`src/rtl/pattern_serial_tx.sv`:
```
// Serial pattern transmitter: shifts a latched WIDTH-bit pattern out MSB-first, repeated N times.
// Optional macro SER_GAP_EN inserts one idle cycle (out=0, valid=0) between repetitions.
module pattern_serial_tx #(
  parameter int WIDTH = 4,
  parameter int CNT_W = 4
) (
  input  logic             clk,
  input  logic             rst,
  input  logic             start,
  input  logic [WIDTH-1:0] pattern,
  input  logic [CNT_W-1:0] repeats,
  output logic             out,
  output logic             valid,
  output logic             busy,
  output logic             done
);

  localparam int BW = (WIDTH > 1) ? $clog2(WIDTH) : 1;
  localparam logic [BW-1:0] LAST_BIT = BW'(WIDTH - 1);

  typedef enum logic [1:0] {
    IDLE,
    SHIFT
`ifdef SER_GAP_EN
    , GAP
`endif
  } state_t;

  state_t           state, state_d;
  logic [WIDTH-1:0] pat_q, pat_d;     // latched copy used to reload between repetitions
  logic [WIDTH-1:0] sreg, sreg_d;     // bits still to be sent after the one on out
  logic [BW-1:0]    bit_cnt, bit_d;   // index of the bit currently on out
  logic [CNT_W-1:0] rep_cnt, rep_d;
  logic             out_d, valid_d, busy_d, done_d;

  // Next-state and next-output logic; every output is registered below.
  always_comb begin
    // NOTE: every signal gets a default first so no path through the case leaves it unassigned (no latches).
    state_d = state;
    pat_d   = pat_q;
    sreg_d  = sreg;
    bit_d   = bit_cnt;
    rep_d   = rep_cnt;
    out_d   = out;
    valid_d = valid;
    busy_d  = busy;
    done_d  = 1'b0;

    unique case (state)
      IDLE: begin
        if (start) begin
          state_d = SHIFT;
          pat_d   = pattern;
          sreg_d  = {pattern[WIDTH-2:0], 1'b0};
          rep_d   = (repeats == '0) ? CNT_W'(1) : repeats;
          bit_d   = '0;
          out_d   = pattern[WIDTH-1];
          valid_d = 1'b1;
          busy_d  = 1'b1;
        end
      end

      SHIFT: begin
        if (bit_cnt == LAST_BIT) begin
          rep_d = rep_cnt - CNT_W'(1);
          if (rep_cnt == CNT_W'(1)) begin
            state_d = IDLE;
            out_d   = 1'b0;
            valid_d = 1'b0;
            busy_d  = 1'b0;
            done_d  = 1'b1;
          end else begin
`ifdef SER_GAP_EN
            state_d = GAP;
            out_d   = 1'b0;
            valid_d = 1'b0;
`else
            sreg_d  = {pat_q[WIDTH-2:0], 1'b0};
            bit_d   = '0;
            out_d   = pat_q[WIDTH-1];
`endif
          end
        end else begin
          out_d  = sreg[WIDTH-1];
          sreg_d = {sreg[WIDTH-2:0], 1'b0};
          bit_d  = bit_cnt + BW'(1);
        end
      end

`ifdef SER_GAP_EN
      GAP: begin
        state_d = SHIFT;
        sreg_d  = {pat_q[WIDTH-2:0], 1'b0};
        bit_d   = '0;
        out_d   = pat_q[WIDTH-1];
        valid_d = 1'b1;
      end
`endif

      default: state_d = IDLE;
    endcase
  end

  // NOTE: sequential state uses non-blocking assignments so all registers update from the same pre-edge values.
  always_ff @(posedge clk or posedge rst) begin
    if (rst) begin
      state   <= IDLE;
      pat_q   <= '0;
      sreg    <= '0;
      bit_cnt <= '0;
      rep_cnt <= '0;
      out     <= 1'b0;
      valid   <= 1'b0;
      busy    <= 1'b0;
      done    <= 1'b0;
    end else begin
      state   <= state_d;
      pat_q   <= pat_d;
      sreg    <= sreg_d;
      bit_cnt <= bit_d;
      rep_cnt <= rep_d;
      out     <= out_d;
      valid   <= valid_d;
      busy    <= busy_d;
      done    <= done_d;
    end
  end

endmodule

```
`config.mk`:
```
export PLATFORM = ihp-sg13g2
export DESIGN_NAME = pattern_serial_tx
export DESIGN_NICKNAME = d
export VERILOG_FILES = /design/src/rtl/pattern_serial_tx.sv
export SDC_FILE = /design/constraint.sdc
export NUM_CORES = 1
export LEC_CHECK = 0
export ABC_AREA = 1
export CELL_PAD_IN_SITES_DETAIL_PLACEMENT = 0
export CELL_PAD_IN_SITES_GLOBAL_PLACEMENT = 2
export CORE_UTILIZATION = 35
export DETAILED_ROUTE_END_ITERATION = 7
export DONT_BUFFER_PORTS = 1
export GPL_ROUTABILITY_DRIVEN = 0
export GPL_TIMING_DRIVEN = 0
export PLACE_DENSITY_LB_ADDON = 0.3
export SLEW_MARGIN = 20
export SYNTH_ARGS = -nofsm -noshare
export SYNTH_HDL_FRONTEND = slang
export SYNTH_SLANG_ARGS = --single-unit
```
`constraint.sdc`:
```
create_clock -name clk -period 1.41 [get_ports clk]
set_clock_uncertainty 0.2 [all_clocks]
set_input_delay 0.3525 -clock clk [delete_from_list [all_inputs] [get_ports clk]]
set_output_delay 0.3525 -clock clk [all_outputs]
set_load 0.01 [all_outputs]
```
==> impl_metrics.toml, run 1 <==
[synthesis]
syn_area_sq_mm = 0.00148
ys_seq_area_share_pct = 52.8
avgSynthCellArea_sq_um = 14.3
yosysWarnings = 1
synth_seq_cells = 16
synthesis.nets = 115
synth_cell_type_count = 13
synth_cells = 104

[final_layout]
nets = 126
fillCellCount = 262
drive_above_1_share_pct = 8.85
areaGrowthSynthToFinish_pct = 5.26
multi_input_area_sq_um = 611
ff_latch_area_sq_um = 784
n_antenna_cell = 0

[timing]
finalSetupViolCount = 0
maxSlewHeadroom_pct = 90.4
totalNegativeSetupSlack_ns = 0
drv_fanout = 0
fmax_mhz = 795
fin_crit_ns = 1.26
finalCritPeriodShare_pct = 89.2
slew_violations = 0
rsz0062_at_grt = "no"
hold_viol_final = 0
worst_pin_slew_ns = 0.242
setup_ws_ns = 0.152

[floorplanning]
die_area_sq_mm = 0.0100
rows = 16
io_pins = 15
dieWidth_microns = 100
coreArea_sq_mm = 0.00392
die_height_microns = 100
start_util_pct = 37.9
taps = 0

[global_routing]
grt_max_degree = 9
antenna_found_initial = 0
grt_pass1_wl_mm = 4.20
globalRouteOverflowTotal = 0
grtUsageTotal_pct = 4.25
grt_pass1_vias = 719

[clock_tree]
cts_buffer_depth = 2
holdBufCountCts = 0
root_buffer = "buf_2"
numCtsBuffers = 5
cts_tree = "done"
clock-sinks = 16
post-cts-setup-buffers = 0
htreeDepth = 2
clk_pin_slew_ns = 0.06
clk_latency_ns = 0.19
ctsResizeCount = 0

[worst_setup_path]
worstSetupEndpointType = "flip-flop"
critPathLaunchType = "flip-flop"
crit_arrival_ns = 1.14
crit_fanout = 8
crit_type = "reg -> reg"
cp_data_required_time_ns = 1.29

[route]
wl_per_cell_microns = 22.9
avgViaCountPerCell = 5.87
drc = 0
finalWirelength_mm = 2.58
vias = 663
drt_iter0_markers = 41
drt_pass1_iterations = 4
postRouteAntennaNets = 0

[pwr]
leakagePower_nw = 151
power.density_mw_per_mm2 = 1010
vdd_drop_max_uv = 5920

[flow_run]
max_cap_viol_count = 0

[worst_hold_path]
min_path_type = "in -> reg"

[placement]
dpl.hpwl_mm = 2.01
port_buffers = 0
preCtsSetupSlack_ns = 0.0789

[status]
status = "complete, no violations"
-- path summary, 6_finish.rpt --
kind                                      start                     end  slack [ns]  cells after the start
max                            busy$_DFFE_PP0P_  rep_cnt[2]$_DFFE_PP0P_        0.15                      7
min                                       start    pat_q[3]$_DFFE_PP0P_        0.06                      2
max reg2reg                    busy$_DFFE_PP0P_  rep_cnt[2]$_DFFE_PP0P_        0.15                      7
min reg2reg                pat_q[0]$_DFFE_PP0P_    pat_q[0]$_DFFE_PP0P_        0.10                      2
max in group asynchronous                   rst         out$_DFFE_PP0P_        0.59                      2
min in group asynchronous                   rst  rep_cnt[2]$_DFFE_PP0P_        0.36                      2
-- cell usage in the layout (no fill, tap or decap) --
| master | n |
|---|---|
| nand2b_1 | 1 |
| mux2_1 | 2 |
| a21oi_1 | 5 |
| inv_1 | 13 |
| buf_2 | 5 |
| nand3_1 | 11 |
| inv_2 | 1 |
| buf_1 | 6 |
| nor2_2 | 2 |
| dfrbpq_1 | 16 |
| nand2_2 | 2 |
| nor2_1 | 7 |
| o21ai_1 | 12 |
| nand2_1 | 30 |
-- layout make-up --
cell class	count	area share, %
multi-input combinational	72	39.1
sequential	16	50.2
buffer	2	0.929
timing repair buffer	4	1.86
clock buffer	5	2.90
inverter	14	4.99
-- logic make-up (layout without fill, tap and decap cells) --
logic type	Yosys count	count (layout)	synth area share [%]
flops	16	16	52.8
mux	2	2	2.44
simple gates	53	53	28.1
compound gates	17	17	10.4
buf+inv	16	25	6.23
-- cells in the mapped netlist (all sizes together) --
library cell	instances	area, sq um
a21oi	5	45.4
buf	2	14.5
dfrbpq	16	784
inv	14	78.0
mux2	2	36.3
nand2	32	236
nand2b	1	9.07
nand3	11	99.8
nor2	9	72.6
o21ai	12	109
-- registers in the layout, indices dropped and copies added, names as in the netlist --
name and flops:
pat_q 4, rep_cnt 4, sreg 3, bit_cnt 2, busy 1, done 1
out 1
-- critical path, cell delays in order, from the launching register on --
cell,delay (ns)
dfrbpq_1,0.29
inv_2,0.12
nand2_2,0.05
buf_1,0.17
nand2_2,0.12
o21ai_1,0.09
nand2_1,0.07
nand2_1,0.04
-- report_power, final --
group / internal (mW) / switching [mW] / total (mW)
Clock: 0.0703 / 0.106 / 0.176
Sequential: 0.886 / 0.0891 / 0.976
Combinational: 0.161 / 0.258 / 0.419
-- per-stage QoR --
stage | std cells | util, % | power (mW) | hold slack [ns] | area, sq um
final | 113 | 39.9 | 1.57 | 0.0592 | 1560
after global routing | 113 | 39.9 | 1.69 | 0.0276 | 1560
after CTS | 113 | 39.8 | 1.58 | 0.0558 | 1560
after detailed placement | 108 | 38.6 | 1.40 | 0.0823 | 1510
after global placement | 104 | 37.9 | 1.40 | 0.0778 | 1480
after floorplan | 104 | - | 1.30 | 0.0658 | 1480
-- routing by layer --
| metal | track usage [%] | wire length [microns] |
|---|---|---|
| Metal5 | 0 | 0 |
| Metal3 | 7.23 | 1340 |
| Metal2 | 10.1 | 1190 |
| Metal4 | 0 | 59 |
Power figures use the tool's default switching activity.
==> inputs of run 2 (changes only) <==
--- a/config.mk
+++ b/config.mk
@@ -6,9 +6,10 @@
 export NUM_CORES = 1
 export LEC_CHECK = 0
 export ABC_AREA = 1
+export CAP_MARGIN = 20
 export CELL_PAD_IN_SITES_DETAIL_PLACEMENT = 0
 export CELL_PAD_IN_SITES_GLOBAL_PLACEMENT = 2
-export CORE_UTILIZATION = 35
+export CORE_UTILIZATION = 34
 export DETAILED_ROUTE_END_ITERATION = 7
 export DONT_BUFFER_PORTS = 1
 export GPL_ROUTABILITY_DRIVEN = 0
==> constraint.sdc (replaced) <==
create_clock -name clk -period 1 [get_ports clk]
set_clock_uncertainty 0.2 [all_clocks]
set_input_delay 0.25 -clock clk [delete_from_list [all_inputs] [get_ports clk]]
set_output_delay 0.25 -clock clk [all_outputs]
set_load 0.01 [all_outputs]
==> run 2 against run 1 <==
Against the previous run:
- combinational power grew 86%
- power up 57%
- maximum frequency is 19% higher
- critical endpoint is now bit_cnt[1]$_DFFE_PP0P_
- die area rose by 1.9%
- critical path type unchanged
- design area is 17% higher
- via count is 10% higher
- the run now ends with negative hold slack, negative setup slack unresolved
- sequential power up 43%
- sequential share of layout area is 7.0 points lower
- wire length grew 14%
- non-clock buffer count is 15 higher
==> impl_metrics.toml, run 2 (synthesized netlist as in run 1, its figures left out) <==
[status]
status = "finished with violations"
violations = "negative hold slack, negative setup slack"

[final_layout]
areaGrowthSynthToFinish_pct = 22.9
top_regs = "pat_q (4), rep_cnt (4), sreg (3)"
design_area_sq_mm = 0.00182
final_common_cell = "nand2_1"
nets = 141
drive_above_1_share_pct = 22.1
n_antenna_cell = 0
final_cell_mix = "nand2_1, dfrbpq_1, o21ai_1"
fillCellCount = 278

[timing]
maxSlewHeadroom_pct = 94.2
finalSetupViolCount = 9
setup_ws_ns = -0.0526
slew_violations = 0
drv_fanout = 0
hold_ws_ns = -0.0187
totalNegativeSetupSlack_ns = -0.256
fin_crit_ns = 1.05
hold_viol_final = 1
rsz0062_at_grt = "yes"
worst_pin_slew_ns = 0.146
fmax_mhz = 950
finalCritPeriodShare_pct = 105

[route]
drt_iter0_markers = 23
postRouteAntennaNets = 0
drt_pass1_iterations = 4
finalWirelength_mm = 2.94
avgViaCountPerCell = 5.58
wl_per_cell_microns = 22.5
drc = 0
vias = 731

[global_routing]
grtUsageTotal_pct = 4.40
grt_pass1_vias = 775
antenna_found_initial = 0
grt_max_degree = 9
globalRouteOverflowTotal = 0
grt_pass1_wl_mm = 4.90

[placement]
port_buffers = 0
place_area_sq_mm = 0.00152
dpl.hpwl_mm = 2.15

[clock_tree]
htreeDepth = 2
numCtsBuffers = 5
root_buffer = "buf_2"
cts_tree = "done"
clock-sinks = 16
holdBufCountCts = 3
cts_buffer_depth = 2
clk_latency_ns = 0.19
clk_pin_slew_ns = 0.06

[worst_setup_path]
r2r_start = "busy$_DFFE_PP0P_"
crit_type = "reg -> reg"
max_stage_delay_ns = 0.27
critPathLaunchType = "flip-flop"
crit_fanout = 8
crit_start = "busy$_DFFE_PP0P_"
crit_arrival_ns = 0.91
cp_data_required_time_ns = 0.86
crit_chain = "nand3_1 > buf_4 > nor2_2 > nor2_2 > o21ai_1"
worstSetupEndpointType = "flip-flop"
crit_top_cell = "nor2_2"
cp_slowest_cell = "dfrbpq_2"

[floorplanning]
die_area_sq_mm = 0.0102
die_height_microns = 101
coreArea_sq_mm = 0.00423
start_util_pct = 35.1
io_pins = 15
dieWidth_microns = 101
taps = 0
rows = 17

[worst_hold_path]
hp-start = "start"
min_path_type = "in -> reg"

[pwr]
power.density_mw_per_mm2 = 1350
leakagePower_nw = 157
vdd_drop_max_uv = 12400

[flow_run]
max_cap_viol_count = 0
[run 2: timing repair]
item / 4_1_cts / 5_1_grt
gates resized for setup: 12 / 9
hold endpoints to repair: 4 / 1
endpoints found under the setup margin: 24 / 15
pin swaps: 8 / 13
setup buffers: 8 / 4
[run 2: layer usage]
| layer | vias to the layer above | routed length [microns] | GRT usage [%] |
|---|---|---|---|
| Metal5 | - | 0 | 0 |
| Metal4 | 0 | 35 | 0 |
| Metal3 | 10 | 1410 | 7.29 |
| Metal2 | 324 | 1490 | 10.8 |
| Metal1 | 397 | - | - |
[run 2: metrics by stage]
step | hold WS, ns | std cells | total power [mW] | utilization [%] | setup slack [ns]
after global routing | -0.0376 | 131 | 2.65 | 43.2 | -0.108
final | -0.0187 | 131 | 2.47 | 43.2 | -0.0526
after floorplan | 0.0658 | 104 | 1.84 | - | 0.000626
after detailed placement | 0.0832 | 108 | 2.00 | 35.9 | -0.255
after CTS | -0.0212 | 127 | 2.41 | 41.4 | -0.0641
after global placement | 0.0793 | 104 | 1.99 | 35.3 | -0.198
[run 2: layout make-up]
cell class / instances / area (sq um) / share of cell area (%)
sequential: 16 / 787 / 43.2
timing repair buffer: 19 / 221 / 12.1
buffer: 2 / 30.8 / 1.69
multi-input combinational: 72 / 631 / 34.6
inverter: 14 / 85.3 / 4.68
clock buffer: 8 / 67.1 / 3.68
[run 2: final timing paths]
check | endpoint | slack, ns | cells after the start
setup / recovery | bit_cnt[1]$_DFFE_PP0P_ | -0.05 | 5
hold / removal | pat_q[3]$_DFFE_PP0P_ | -0.02 | 2
setup reg to reg | bit_cnt[1]$_DFFE_PP0P_ | -0.05 | 5
hold reg to reg | pat_q[3]$_DFFE_PP0P_ | 0.10 | 2
max in group asynchronous | bit_cnt[0]$_DFFE_PP0P_ | 0.15 | 3
min in group asynchronous | done$_DFF_PP0_ | 0.04 | 1
[run 2: where the power goes]
part	internal, mW	switching [mW]
Combinational	0.368	0.412
Clock	0.132	0.155
Sequential	1.26	0.142
Total	1.76	0.709
[run 2: critical path: cells and delay by family, from the launching register on]
family | cells | cell delay (ns)
simple gates | 3 | 0.27
buf+inv | 1 | 0.11
compound gates | 1 | 0.09
flops | 1 | 0.27
==> inputs of run 3 (changes only) <==
--- a/config.mk
+++ b/config.mk
@@ -6,7 +6,6 @@
 export NUM_CORES = 1
 export LEC_CHECK = 0
 export ABC_AREA = 1
-export CAP_MARGIN = 20
 export CELL_PAD_IN_SITES_DETAIL_PLACEMENT = 0
 export CELL_PAD_IN_SITES_GLOBAL_PLACEMENT = 2
 export CORE_UTILIZATION = 34
@@ -14,6 +13,7 @@
 export DONT_BUFFER_PORTS = 1
 export GPL_ROUTABILITY_DRIVEN = 0
 export GPL_TIMING_DRIVEN = 0
+export MAX_ROUTING_LAYER = Metal4
 export PLACE_DENSITY_LB_ADDON = 0.3
 export SLEW_MARGIN = 20
 export SYNTH_ARGS = -nofsm -noshare
==> run 3 against run 2 <==
Against the previous run:
- the run still ends with negative hold slack, negative setup slack unresolved
- sequential cell count is the same
- critical path depth is the same
- combinational power grew 4.2%
- die area is the same
- sequential power is essentially flat
- clock power is essentially flat
- largest power group unchanged
- highest routed layer unchanged
==> impl_metrics.toml, run 3 (synthesized netlist as in run 1, its figures left out) <==
[worst_setup_path]
crit_top_cell = "nor2_2"
max_stage_delay_ns = 0.27
critPathLaunchType = "flip-flop"
cp_data_required_time_ns = 0.86
crit_arrival_ns = 0.91
critPathBufInv = 1
crit_type = "reg -> reg"
worstSetupEndpointType = "flip-flop"
crit_chain = "nand3_1 > buf_4 > nor2_2 > nor2_2 > o21ai_1"
cp_slowest_cell = "dfrbpq_2"
crit_family = "flip-flops"
crit_fanout = 8

[final_layout]
n_antenna_cell = 0
final_common_cell = "nand2_1"
fillCellCount = 275
final_cell_mix = "nand2_1, dfrbpq_1, o21ai_1, buf_1"
design_area_sq_mm = 0.00187
drive_above_1_share_pct = 22.6
top_regs = "pat_q (4), rep_cnt (4), sreg (3)"
nets = 143
areaGrowthSynthToFinish_pct = 25.9

[placement]
port_buffers = 0
preCtsSetupSlack_ns = -0.255
dpl.hpwl_mm = 2.15
place_area_sq_mm = 0.00152

[route]
drt_iter0_markers = 20
finalWirelength_mm = 2.99
avgViaCountPerCell = 5.53
drt_pass1_iterations = 4
drc = 0
wl_per_cell_microns = 22.5
postRouteAntennaNets = 0
vias = 736

[pwr]
power.density_mw_per_mm2 = 1340
vdd_drop_max_uv = 13000
leakagePower_nw = 156
p_total_mw = 2.50

[timing]
finalSetupViolCount = 10
setup_ws_ns = -0.0561
drv_fanout = 0
finalCritPeriodShare_pct = 106
worst_pin_slew_ns = 0.148
maxSlewHeadroom_pct = 94.1
fin_crit_ns = 1.06
totalNegativeSetupSlack_ns = -0.286
rsz0062_at_grt = "yes"
fmax_mhz = 947
hold_ws_ns = -0.0133
hold_viol_final = 1
slew_violations = 0

[worst_hold_path]
min_path_type = "in -> reg"

[global_routing]
antenna_found_initial = 0
globalRouteOverflowTotal = 0
grt_pass1_vias = 776
grt_pass1_wl_mm = 4.90
grt_max_degree = 9
grtUsageTotal_pct = 6.19

[floorplanning]
io_pins = 15
die_height_microns = 101
taps = 0
die_area_sq_mm = 0.0102
rows = 17
dieWidth_microns = 101
start_util_pct = 35.1
coreArea_sq_mm = 0.00423

[clock_tree]
clock-sinks = 16
clk_pin_slew_ns = 0.05
cts_tree = "done"
holdBufCountCts = 3
htreeDepth = 2
numCtsBuffers = 5
clk_latency_ns = 0.19
cts_buffer_depth = 2
root_buffer = "buf_2"

[status]
violations = "negative hold slack, negative setup slack"
status = "finished with violations"

[flow_run]
max_cap_viol_count = 0
run 3: cell count changes in the layout (fill, tap and decap cells not counted):
cell | previous run | this run
buf_1 | 11 | 12
buf_8 | 3 | 5
buf_2 | 10 | 9
run 3: worst register-to-register path, delay by kind of cell, from the launching register on:
| family | cells | stage delay [ns] |
|---|---|---|
| AO/OA/AOI/OAI | 1 | 0.09 |
| flip-flops | 1 | 0.27 |
| AND/OR/NAND/NOR | 3 | 0.27 |
| buffers and inverters | 1 | 0.11 |
run 3: power by group:
| group | internal (mW) | switching [mW] |
|---|---|---|
| logic | 0.392 | 0.421 |
| registers | 1.26 | 0.142 |
| clock network | 0.132 | 0.153 |
run 3: what timing repair did:
action,in CTS,in global routing
pin swaps,8,14
hold endpoints to repair,4,1
setup buffers,8,6
setup endpoints to repair,24,15
resized for setup,12,13
run 3: stage by stage:
step,util (%),instances
after floorplan,-,104
after global placement,35.3,104
after detailed placement,35.9,108
after CTS,41.4,127
after global routing,44.2,133
final,44.2,133
run 3: metal layers:
| metal | global-route usage, % | routed length, microns |
|---|---|---|
| Metal5 | - | 0 |
| Metal4 | 0 | 34 |
| Metal3 | 7.29 | 1450 |
| Metal2 | 10.9 | 1500 |
run 3: path summary, 6_finish.rpt:
| check | startpoint | endpoint | slack [ns] | cells past startpoint |
|---|---|---|---|---|
| max | busy$_DFFE_PP0P_ | bit_cnt[1]$_DFFE_PP0P_ | -0.06 | 5 |
| min | start | pat_q[3]$_DFFE_PP0P_ | -0.01 | 2 |
| max reg2reg | busy$_DFFE_PP0P_ | bit_cnt[1]$_DFFE_PP0P_ | -0.06 | 5 |
| min reg2reg | pat_q[3]$_DFFE_PP0P_ | pat_q[3]$_DFFE_PP0P_ | 0.10 | 2 |
| max in group asynchronous | rst | bit_cnt[0]$_DFFE_PP0P_ | 0.15 | 3 |
| min in group asynchronous | rst | done$_DFF_PP0_ | 0.04 | 1 |
run 3: cell type report:
class / instances / area [sq um] / share of cell area, %
inverters: 14 / 85.3 / 4.56
plain buffers: 2 / 30.8 / 1.65
clock buffers: 8 / 67.1 / 3.59
flip-flops and latches: 16 / 787 / 42.1
multi-input cells: 72 / 631 / 33.8
repair buffers: 21 / 267 / 14.3
